===== config.mk =====
export PLATFORM = asap7
export DESIGN_NAME = pipeline_hazard_ctrl
export DESIGN_NICKNAME = d
export VERILOG_FILES = /design/src/rtl/pipeline_hazard_ctrl_pkg.sv /design/src/rtl/pipeline_hazard_ctrl_fwd_select.sv /design/src/rtl/pipeline_hazard_ctrl.sv
export SDC_FILE = /design/constraint.sdc
export NUM_CORES = 1
export LEC_CHECK = 0
export BUFFER_PORTS_ARGS = -buffer_cell BUFx3_ASAP7_75t_R
export CAP_MARGIN = 25
export CORE_UTILIZATION = 30
export CORNER = TC
export DETAILED_ROUTE_END_ITERATION = 8
export MAX_ROUTING_LAYER = M5
export PLACE_DENSITY = 0.62
export SLEW_MARGIN = 10
export SYNTH_ARGS = -nofsm -noshare
export SYNTH_HDL_FRONTEND = slang
export SYNTH_HIERARCHICAL = 1
export SYNTH_MINIMUM_KEEP_SIZE = 0
export SYNTH_SLANG_ARGS = --single-unit

===== constraint.sdc =====
# times in ps, capacitances in fF
create_clock -name clk -period 1150 [get_ports clk]
set_input_delay 172.5 -clock clk [delete_from_list [all_inputs] [get_ports clk]]
set_output_delay 172.5 -clock clk [all_outputs]
set_load 1 [all_outputs]

===== src/rtl/pipeline_hazard_ctrl_pkg.sv =====
`default_nettype none
// ============================================================================
// Module  : pipeline_pkg
// Purpose : Shared types and constants for the pipeline hazard controller.
//           state_t : trap sequencer states (RUN, HOLD, TRAP)
//           cause_t : latched trap cause (interrupt / undefined instruction)
//           c_defIntVector / c_defExcVector : default trap entry PCs
// Revision: 1.0 - initial release
// ============================================================================
package pipeline_pkg;

  typedef enum logic [1:0] {
    RUN  = 2'd0,
    HOLD = 2'd1,
    TRAP = 2'd2
  } state_t;

  typedef enum logic {
    CAUSE_INT   = 1'b0,
    CAUSE_UNDEF = 1'b1
  } cause_t;

  localparam logic [31:0] c_defIntVector = 32'h8000_0004;
  localparam logic [31:0] c_defExcVector = 32'h8000_0008;

endpackage
`default_nettype wire


===== src/rtl/pipeline_hazard_ctrl_fwd_select.sv =====
`default_nettype none
// ============================================================================
// Module  : hazard_fwd_select
// Purpose : Priority comparator choosing the youngest forwarding source whose
//           destination matches an EX source register.
// Ports   : iExAddr   - EX source register address
//           iSrcWrite - per-source write enable (index 0 youngest)
//           iSrcAddr  - per-source destination, source k at [k*ADDR_W +: ADDR_W]
//           oSel      - 0 = register file, k = source k-1
// Revision: 1.0 - initial release
// ============================================================================
module hazard_fwd_select #(
  parameter int ADDR_W     = 5,
  parameter int FWD_STAGES = 2,
  parameter int FSEL_W     = $clog2(FWD_STAGES + 1)
) (
  input  logic [ADDR_W-1:0]            iExAddr,
  input  logic [FWD_STAGES-1:0]        iSrcWrite,
  input  logic [FWD_STAGES*ADDR_W-1:0] iSrcAddr,
  output logic [FSEL_W-1:0]            oSel
);

  // Scan oldest to youngest so the lowest matching index is the last writer.
  // Register 0 is hard-wired zero and must never be forwarded.
  always_comb begin
    oSel = '0;
    for (int k = FWD_STAGES - 1; k >= 0; k--) begin
      if (iSrcWrite[k] &&
          (iSrcAddr[k*ADDR_W +: ADDR_W] != '0) &&
          (iSrcAddr[k*ADDR_W +: ADDR_W] == iExAddr)) begin
        oSel = FSEL_W'(k + 1);
      end
    end
  end

endmodule
`default_nettype wire


===== src/rtl/pipeline_hazard_ctrl.sv =====
`default_nettype none
// ============================================================================
// Module  : pipeline_hazard_ctrl
// Purpose : Hazard, forwarding and trap-sequencing controller for the
//           five-stage pipeline. Drives the pipeline register enables/flushes.
// Ports   : clk, reset             - clock, async active-high reset
//           iInterrupt, IF_PC      - interrupt request, fetch PC (kernel bit)
//           ID_*                   - decode-stage instruction info
//           EX_*                   - execute-stage instruction info
//           SrcRegWrite/Addr       - forwarding sources (index 0 youngest)
//           iMemBusy               - data memory stall
//           oForwardA/B            - operand forwarding selects
//           oPCWrite, oIF_ID_Write - PC / IF-ID enables
//           oIF_ID_Flush, oID_EX_Flush, oPipeFreeze
//           oPCRedirect, oRedirectPC, oEPCWrite, oEPC - trap entry
//           oStallCycles           - saturating count of PC-stall cycles
// Revision: 1.0 - initial release
// ============================================================================
module pipeline_hazard_ctrl
  import pipeline_pkg::*;
#(
  parameter int                ADDR_W     = 5,
  parameter int                DATA_W     = 32,
  parameter int                FWD_STAGES = 2,
  parameter int                KERNEL_BIT = 31,
  parameter logic [DATA_W-1:0] INT_VECTOR = DATA_W'(c_defIntVector),
  parameter logic [DATA_W-1:0] EXC_VECTOR = DATA_W'(c_defExcVector),
  localparam int               FSEL_W     = $clog2(FWD_STAGES + 1)
) (
  input  logic                         clk,
  input  logic                         reset,
  input  logic                         iInterrupt,
  input  logic [DATA_W-1:0]            IF_PC,
  input  logic                         ID_Valid,
  input  logic [DATA_W-1:0]            ID_PC_plus_4,
  input  logic [ADDR_W-1:0]            ID_Rs,
  input  logic [ADDR_W-1:0]            ID_Rt,
  input  logic                         ID_UsesRs,
  input  logic                         ID_UsesRt,
  input  logic                         ID_Undefined,
  input  logic                         ID_Jump,
  input  logic [ADDR_W-1:0]            EX_Rs,
  input  logic [ADDR_W-1:0]            EX_Rt,
  input  logic                         EX_MemRead,
  input  logic [ADDR_W-1:0]            EX_RegWriteAddr,
  input  logic                         EX_BranchTaken,
  input  logic [FWD_STAGES-1:0]        SrcRegWrite,
  input  logic [FWD_STAGES*ADDR_W-1:0] SrcRegWriteAddr,
  input  logic                         iMemBusy,
  output logic [FSEL_W-1:0]            oForwardA,
  output logic [FSEL_W-1:0]            oForwardB,
  output logic                         oPCWrite,
  output logic                         oIF_ID_Write,
  output logic                         oIF_ID_Flush,
  output logic                         oID_EX_Flush,
  output logic                         oPipeFreeze,
  output logic                         oPCRedirect,
  output logic [DATA_W-1:0]            oRedirectPC,
  output logic                         oEPCWrite,
  output logic [DATA_W-1:0]            oEPC,
  output logic [31:0]                  oStallCycles
);

  state_t            r_state;
  state_t            w_nextState;
  cause_t            r_cause;
  logic [DATA_W-1:0] r_epc;
  logic [31:0]       r_stallCycles;
  logic              w_trapReq;
  logic              w_loadUse;
  logic              w_capture;
  logic              w_unusedPcBits;

  // Only the kernel-mode bit of the fetch PC matters here.
  assign w_unusedPcBits = ^IF_PC;

  hazard_fwd_select #(.ADDR_W(ADDR_W), .FWD_STAGES(FWD_STAGES), .FSEL_W(FSEL_W)) u_fwdA (
    .iExAddr  (EX_Rs),
    .iSrcWrite(SrcRegWrite),
    .iSrcAddr (SrcRegWriteAddr),
    .oSel     (oForwardA)
  );

  hazard_fwd_select #(.ADDR_W(ADDR_W), .FWD_STAGES(FWD_STAGES), .FSEL_W(FSEL_W)) u_fwdB (
    .iExAddr  (EX_Rt),
    .iSrcWrite(SrcRegWrite),
    .iSrcAddr (SrcRegWriteAddr),
    .oSel     (oForwardB)
  );

  // Undefined opcodes trap in any mode; interrupts are masked in kernel mode.
  assign w_trapReq = ID_Valid & (ID_Undefined | (iInterrupt & ~IF_PC[KERNEL_BIT]));

  assign w_loadUse = EX_MemRead && (EX_RegWriteAddr != '0) &&
                     ((ID_UsesRs && (ID_Rs == EX_RegWriteAddr)) ||
                      (ID_UsesRt && (ID_Rt == EX_RegWriteAddr)));

  always_comb begin
    w_nextState  = r_state;
    w_capture    = 1'b0;
    oPCWrite     = 1'b1;
    oIF_ID_Write = 1'b1;
    oIF_ID_Flush = 1'b0;
    oID_EX_Flush = 1'b0;
    oPipeFreeze  = 1'b0;
    oPCRedirect  = 1'b0;
    oRedirectPC  = '0;
    oEPCWrite    = 1'b0;
    if (iMemBusy) begin
      // Whole pipeline frozen; sequencer holds its place.
      oPCWrite     = 1'b0;
      oIF_ID_Write = 1'b0;
      oPipeFreeze  = 1'b1;
    end else begin
      case (r_state)
        RUN: begin
          if (EX_BranchTaken) begin
            // Wrong-path ID instruction is squashed, so any trap it raised is dropped.
            oIF_ID_Flush = 1'b1;
            oID_EX_Flush = 1'b1;
          end else if (w_trapReq) begin
            oPCWrite     = 1'b0;
            oIF_ID_Write = 1'b0;
            oID_EX_Flush = 1'b1;
            w_capture    = 1'b1;
            w_nextState  = HOLD;
          end else if (w_loadUse) begin
            oPCWrite     = 1'b0;
            oIF_ID_Write = 1'b0;
            oID_EX_Flush = 1'b1;
          end else if (ID_Jump) begin
            oIF_ID_Flush = 1'b1;
          end
        end
        HOLD: begin
          oPCWrite     = 1'b0;
          oIF_ID_Write = 1'b0;
          oID_EX_Flush = 1'b1;
          w_nextState  = TRAP;
        end
        TRAP: begin
          oPCRedirect  = 1'b1;
          oRedirectPC  = (r_cause == CAUSE_UNDEF) ? EXC_VECTOR : INT_VECTOR;
          oIF_ID_Flush = 1'b1;
          oID_EX_Flush = 1'b1;
          oEPCWrite    = 1'b1;
          w_nextState  = RUN;
        end
        default: w_nextState = RUN;
      endcase
    end
  end

  always_ff @(posedge clk or posedge reset) begin
    if (reset) begin
      r_state       <= RUN;
      r_cause       <= CAUSE_INT;
      r_epc         <= '0;
      r_stallCycles <= '0;
    end else begin
      r_state <= w_nextState;
      if (w_capture) begin
        r_cause <= ID_Undefined ? CAUSE_UNDEF : CAUSE_INT;
        r_epc   <= ID_PC_plus_4 - DATA_W'(4);
      end
      if (!oPCWrite && (r_stallCycles != 32'hFFFF_FFFF)) begin
        r_stallCycles <= r_stallCycles + 32'd1;
      end
    end
  end

  assign oEPC         = r_epc;
  assign oStallCycles = r_stallCycles;

endmodule
`default_nettype wire


Word-level counts from Yosys, hierarchy flattened. Cells that the tools add are included.

Flip-flop bits (word level): 67. Input bits: 112. Output and inout port bits: 107. Logic and storage cells: 75.

Reductions and logical operators: 19. Bitwise operators: 5. Equality and inequality tests: 11. Add/sub/neg operators: 2. Muxes and demuxes: 34.

Operators with widths (number): $mux 32 (2); $add 32x1->32 const B (1); $ne 32x32->1 const B (1); $sub 32x3->32 const B (1); $eq 5x5->1 (6); $mux 1 (21); $reduce_bool 5->1 (3); $mux 2 (6); $logic_and 1x1->1 (11); $pmux 1 s2 (3); $mux 4 (1); $ne 2x2->1 const B (2); $pmux 2 s2 (1); $reduce_and 3->1 (1); $and 1x1->1 (2); $eq 2x1->1 const B (1); $eq 2x2->1 const B (1); $logic_not 2->1 (1); $not 1->1 (2); $reduce_or 2->1 (1); $logic_not 1->1 (1); $logic_or 1x1->1 (1); $or 1x1->1 (1).

Depth between registers and ports, before layout. Gate-level depths: netlist (run 1).

Word-level depth: 11. Depth in mapped cells: 9. Gate-level depth less buffers: 7.

By module. The synthesis (run 1) kept the hierarchy.

By module, submodules not included: pipeline_hazard_ctrl (cells each 425, times used 1, area an instance 58.699 sq um); hazard_fwd_select (cells each 21, times used 2, area an instance 2.610 sq um).

Least setup slack after synthesis (run 1). OpenSTA, ideal clock, no wires.

Path kind: input port to flip-flop. Start: input port ID_PC_plus_4[6]. End: register r_epc[30] (netlist: oEPC[30]). Library setup time: 28.2 ps. Data arrival time: 497.1 ps. Stages on the path: 8. Path slack: 624.8 ps. Required time: 1121.8 ps. Cells stage by stage: OR5x1 OR5x1 BUFx3 OR3x1 OR5x1 OR4x1 AND2x2 AOI22x1.

Cells in the longest elaborated chain, start to end: 1.

Ends and longest elaborated chain: start: declaration (RTL line pipeline_hazard_ctrl.sv:35) `input logic [DATA_W-1:0] ID_PC_plus_4,`; $sub 32x3->32 (RTL line pipeline_hazard_ctrl.sv:164) `r_epc <= ID_PC_plus_4 - DATA_W'(4);`; end signal: assignment (RTL line pipeline_hazard_ctrl.sv:164); end: declaration (RTL line pipeline_hazard_ctrl.sv:67) `logic [DATA_W-1:0] r_epc;`.

No other way between the ends. A chain may end at the register's enable or synchronous reset.

Worst setup path in the final report (run 1).
Start: input port EX_RegWriteAddr[0]. End: output port oID_EX_Flush.

Cells in the longest elaborated chain, start to end: 9. Elaborated cells on any way between the ends: 13. Classes of those cells: eq/ne (2); mux (5); reduce/logical (6).

Ends and longest elaborated chain: start: declaration (RTL line pipeline_hazard_ctrl.sv:45) `input logic [ADDR_W-1:0] EX_RegWriteAddr,`; $eq 5x5->1, on equally long branches (RTL line pipeline_hazard_ctrl.sv:95, pipeline_hazard_ctrl.sv:96); $logic_and 1x1->1, on equally long branches (RTL line pipeline_hazard_ctrl.sv:95, pipeline_hazard_ctrl.sv:96); $logic_or 1x1->1 (RTL line pipeline_hazard_ctrl.sv:95) `((ID_UsesRs && (ID_Rs == EX_RegWriteAddr)) ||`; $logic_and 1x1->1 * (RTL line pipeline_hazard_ctrl.sv:94) `assign w_loadUse = EX_MemRead && (EX_RegWriteAddr != '0) &&`; $mux 1 * (RTL line pipeline_hazard_ctrl.sv:127) `end else if (w_loadUse) begin`; $mux 1 * (RTL line pipeline_hazard_ctrl.sv:121) `end else if (w_trapReq) begin`; $mux 1 * (RTL line pipeline_hazard_ctrl.sv:117) `if (EX_BranchTaken) begin`; $pmux 1 s2 * (RTL line pipeline_hazard_ctrl.sv:115) `case (r_state)`; $mux 1 * (RTL line pipeline_hazard_ctrl.sv:109) `if (iMemBusy) begin`; end: declaration (RTL line pipeline_hazard_ctrl.sv:55) `output logic oID_EX_Flush,`.

Mark *: on every way between the ends. The rest lies on a longest branch, timed or not.

==> results of run 1 <==
-- state kept, by name, indices dropped and copies added, names as in the netlist --
signal	cells
oEPC	32
oStallCycles	32
r_cause	1
r_state	2
-- final timing paths --
kind                                    start               to  slack [ps]  depth (start not counted)
min                                  oEPC[24]         oEPC[24]          56                          1
min reg2reg                          oEPC[24]         oEPC[24]          56                          1
min in group asynchronous               reset  oStallCycles[1]         138                          3
max                        EX_RegWriteAddr[0]     oID_EX_Flush         596                          9
max reg2reg                   oStallCycles[1]  oStallCycles[6]         655                          7
max in group asynchronous               reset       r_state[0]         926                          4
-- cell type report --
class / count / area [um^2]
inverter: 73 / 3.21
clock inverter: 7 / 0.948
multi-input combinational: 280 / 31.9
sequential: 67 / 25.4
tie: 96 / 4.20
timing repair buffer: 161 / 14.3
fill: 1094 / 124
clock buffer: 9 / 0.919
tap: 106 / 3.09
-- critical path: stages --
cell and delay (ps):
BUFx3 16, XNOR2x2 34, OA211x2 36, AND4x1 18, OA21x2 25, AOI21x1 14
AND3x1 28, AOI211x1 12, BUFx3 25
-- power groups by stage --
stage          sequential [W]  clock (W)  combinational (W)
4_1_cts             0.0000884  0.0000509          0.0000865
6_report            0.0000882  0.0000493          0.0000855
3_3_place_gp        0.0000900          0          0.0000861
3_5_place_dp        0.0000903          0          0.0000862
2_1_floorplan       0.0000885          0          0.0000534
5_1_grt             0.0000893  0.0000531          0.0000906
-- through the flow --
step,hold slack [ps],utilization (%)
floorplan,55.1,-
CTS,56.4,40.2
global placement,57.0,39.3
detailed placement,57.3,39.3
global route,58.4,40.4
finish,56.4,40.4
-- synthesized netlist by cell type, drive strengths merged --
| library cell | n | share of area (%) |
|---|---|---|
| AND4 | 4 | 0.68 |
| NOR2 | 12 | 1.8 |
| OA211 | 2 | 0.36 |
| AO21 | 11 | 1.5 |
| AOI211 | 1 | 0.27 |
| XOR2 | 4 | 1.0 |
| OR2 | 25 | 3.4 |
| INV | 73 | 5.0 |
| TIEHI | 1 | 0.068 |
| OR5 | 16 | 2.9 |
| OR4 | 21 | 3.4 |
| XNOR2 | 62 | 16 |
| AOI21 | 9 | 1.6 |
| BUF | 45 | 5.3 |
| DFFASRHQN | 67 | 40 |
| AND2 | 11 | 1.5 |
| OR3 | 24 | 3.3 |
| AND5 | 2 | 0.36 |
| OA21 | 28 | 4.5 |
| TIELO | 1 | 0.068 |
| NAND2 | 13 | 1.8 |
| AND3 | 17 | 2.3 |
| OAI21 | 16 | 2.9 |
| AOI22 | 2 | 0.46 |
-- per-layer routing --
layer | GRT usage, % | vias up
M7 | - | -
M6 | - | 0
M5 | 3.82 | 0
M4 | 2.10 | 123
M3 | 10.9 | 265
M2 | 14.3 | 2465
M1 | - | 1837
-- cell families (layout without fill, tap and decap cells) --
kind of cell,after synthesis,in the layout
flops,67,67
xor+xnor,66,66
buf+inv,118,250
other cells,2,96
simple gates,145,145
compound gates,69,69
==> metrics.csv, run 1 <==
metric;value;unit
synthSimpleGateAreaFrac;21.5;%
die-height;16.6;um
period_share;48.1;%
fmax;1810;MHz
core-area;208;um^2
crit_type;in2out;
path_max_fanout;3;
synth-compound-area-share;11.6;%
skew;4.76;ps
top_layer;M5;
synthToLayoutAreaGrowth;31.3;%
wl_per_cell;1.74;um
dr_total_vias;4690;
rsz0062_at_grt;false;
fin_setup_tns;0;ps
yosys_warnings;34;
io_pins;219;
grt-ovfl-total;0;
die_area;275;um^2
antenna_left;0;
cts_tree;built;
outcome;completed;
cts_resized;0;
drive_gt1_share;44.2;%
tightest_slew;255;ps
port-buffer-count;158;
min_path_type;reg2reg;
clockRootBuffer;BUFx4;
finalNetCount;800;
dp_hpwl;1100;um
numCtsBuffers;9;
clockPowerShare;22.1;%
die_w;16.6;um
dp.cells;782;
cts_hold_buf;0;
clk_path_buf_depth;2;
routed_wl;1390;um
h-tree-depth;3;
mostFrequentLayoutCell;BUFx3;
clk_pin_slew;26;ps
slew_viol_final;0;
arrival;381;ps
via_per_inst;5.87;
n_antenna_cell;0;
drt_iter0_markers;93;
wl_m3;598;um
grt_max_degree;68;
placedInstanceArea;81.8;um^2
finalPower;0.000223;W
synth.cell_area;63.9;um^2
synthDistinctLibCells;29;
wl_m4;107;um
vdd_drop_max;0.869;mV
powerDensity;2660;nW/um^2
routabilityCongestion;0.570;
track_usage;8.13;%
drt-m2-wl;577;um
grt_pass1_wl;2220;um
synth-seq-area-share;39.7;%
p_seq_share;39.6;%
fin_area;83.9;um^2
setup_viol;0;
synthXorXnorAreaFrac;16.7;%
clkSinkCount;67;
cts_setup_buffers;0;
drtPass1Iterations;4;
setup_slack;596;ps
layout_common_cells;160 x BUFx3, 72 x INVx1, 67 x DFFASRHQNx1, 67 x TIEHIx1, 54 x XNOR2x2;
start_util;30.7;%
fin_cells;799;
synthAdderAreaFrac;0;%
cp.required;978;ps
synthCells;467;
fin_crit;554;ps
slew-limit-headroom;20.2;%
power.share.switching;34.0;%
clock_latency;66;ps
comb_power_share;38.4;%
crit_path_end_kind;primary output;
p_switching;0.0000758;W
synth_comb_area_leader;simple AND/OR/NAND/NOR gates;
place_worst_setup_slack;584;ps
drcViolationCount;0;
ys_ff_latch;67;
cap_violations;0;
crit_path_start_kind;primary input;
grt_pass1_vias;4592;
internal_power;0.000147;W
std_cell_rows;53;
hold_viol;0;
p_leak;65.5;nW
synth.avg_cell_area;0.137;um^2
Power figures use the tool's default switching activity.
==> run 2, diff against run 1 <==
==> constraint.sdc (replaced) <==
# times in ps, capacitances in fF
create_clock -name clk -period 545 [get_ports clk]
set_input_delay 81.75 -clock clk [delete_from_list [all_inputs] [get_ports clk]]
set_output_delay 81.75 -clock clk [all_outputs]
set_load 1 [all_outputs]
==> run 2 against run 1 <==
Compared with the run above: sequential share of layout area up 0.074 points; register-to-register slack worse by 560 ps; worst hold slack worse by 23 ps; clock power up 110%; largest power group unchanged.
==> metrics.csv, run 2 (synthesis gave the netlist of run 1 again) <==
metric;value;unit
wl_per_cell;1.76;um
clk_pin_slew;24;ps
setup_viol;0;
drcViolationCount;0;
synthToLayoutAreaGrowth;31.0;%
skew;4.88;ps
fillers;1093;
arrival;501;ps
grt_pass1_wl;2240;um
crit_path_end_kind;flip-flop;
crit_path_start_kind;flip-flop;
outcome;completed;
h-tree-depth;3;
layout_common_cells;160 x BUFx3, 72 x INVx1, 67 x DFFASRHQNx1, 67 x TIEHIx1, 54 x XNOR2x2;
path_max_fanout;33;
crit_chain;OR5x1 > OR5x1 > OR4x1 > OR5x1 > OAI21x1 > BUFx6f > NOR2x1 > XNOR2x2;
multiInputGateArea;31.9;um^2
critPathMaxStageDelay;82;ps
finalNetCount;801;
cap_violations;0;
grt_max_degree;44;
cts_tree;built;
drtPass1Iterations;3;
fin_util;40.3;%
routabilityCongestion;0.578;
slew-limit-headroom;20.0;%
clock_latency;64;ps
cp.required;593;ps
clk_path_buf_depth;2;
fin_crit;454;ps
drt_iter0_markers;91;
min_path_type;in2reg;
die-height;16.6;um
r2r_slack;91;ps
grt-ovfl-total;0;
n_antenna_cell;0;
dp_hpwl;1130;um
die_w;16.6;um
slew_viol_final;0;
port-buffer-count;158;
core-area;208;um^2
crit_type;reg2reg;
via_per_inst;5.91;
die_area;275;um^2
std_cell_rows;53;
track_usage;8.11;%
powerDensity;5610;nW/um^2
rsz0062_at_grt;false;
regArea;25.4;um^2
mostFrequentLayoutCell;BUFx3;
period_share;83.2;%
hold_slack;33.5;ps
drive_gt1_share;44.2;%
fin_setup_tns;0;ps
cts_setup_buffers;0;
dr_total_vias;4724;
finalPower;0.000470;W
routed_wl;1410;um
clkSinkCount;67;
cts_hold_buf;0;
io_pins;219;
clockRootBuffer;BUFx4;
fmax;2200;MHz
place_worst_setup_slack;96.0;ps
grt_pass1_vias;4641;
start_util;30.7;%
slowest_stage;DFFASRHQNx1;
cts_resized;0;
vdd_drop_max;1.78;mV
antenna_left;0;
setup_slack;91.3;ps
numCtsBuffers;9;
hold_viol;0;
tightest_slew;256;ps
p_leak;65.6;nW
path_common_cell;OR5x1;
[run 2: area by class of cell]
| class | count | share of cell area (%) |
|---|---|---|
| Clock inverter | 6 | 0.714 |
| Multi-Input combinational cell | 280 | 38.0 |
| Sequential cell | 67 | 30.3 |
| Tie cell | 96 | 5.01 |
| Inverter | 73 | 3.83 |
| Tap cell | 106 | 3.69 |
| Clock buffer | 10 | 1.31 |
| Timing Repair Buffer | 162 | 17.1 |
[run 2: through the flow]
step / cell area, um^2 / instances
floorplan: 68.0 / 561
global placement: 82.0 / 784
detailed placement: 82.0 / 784
CTS: 83.7 / 800
global route: 83.7 / 800
finish: 83.7 / 800
[run 2: worst paths after layout]
check,from,to,cells after the start
max in group asynchronous,reset,oEPC[9],3
setup reg to reg,oStallCycles[1],oStallCycles[6],8
hold reg to reg,oEPC[30],oEPC[30],1
hold / removal,ID_PC_plus_4[30],oEPC[30],3
setup / recovery,oStallCycles[1],oStallCycles[6],8
min in group asynchronous,reset,oStallCycles[1],2
[run 2: critical path: cells and delay by family, from the launching register on]
kind            cells  cell delay (ps)
xor+xnor            1               33
simple gates        5              268
compound gates      1               12
buf+inv             1               32
flops               1               82
[run 2: where the power goes]
| group | switching, W | internal [W] | leakage [nW] |
|---|---|---|---|
| Sequential | 0.0000224 | 0.000164 | 11.7 |
| Combinational | 0.0000718 | 0.000109 | 51.9 |
| Clock | 0.0000610 | 0.0000422 | 2.05 |
[run 2: layer usage]
layer	track usage [%]	wire length [um]	up-vias	share of wire (%)
M6	-	0	0	0
M2	14.2	570	2475	41
M1	-	-	1841	-
M3	10.9	604	288	43
M5	3.34	104	0	7.4
M7	-	0	-	0
M4	2.49	128	120	9.1
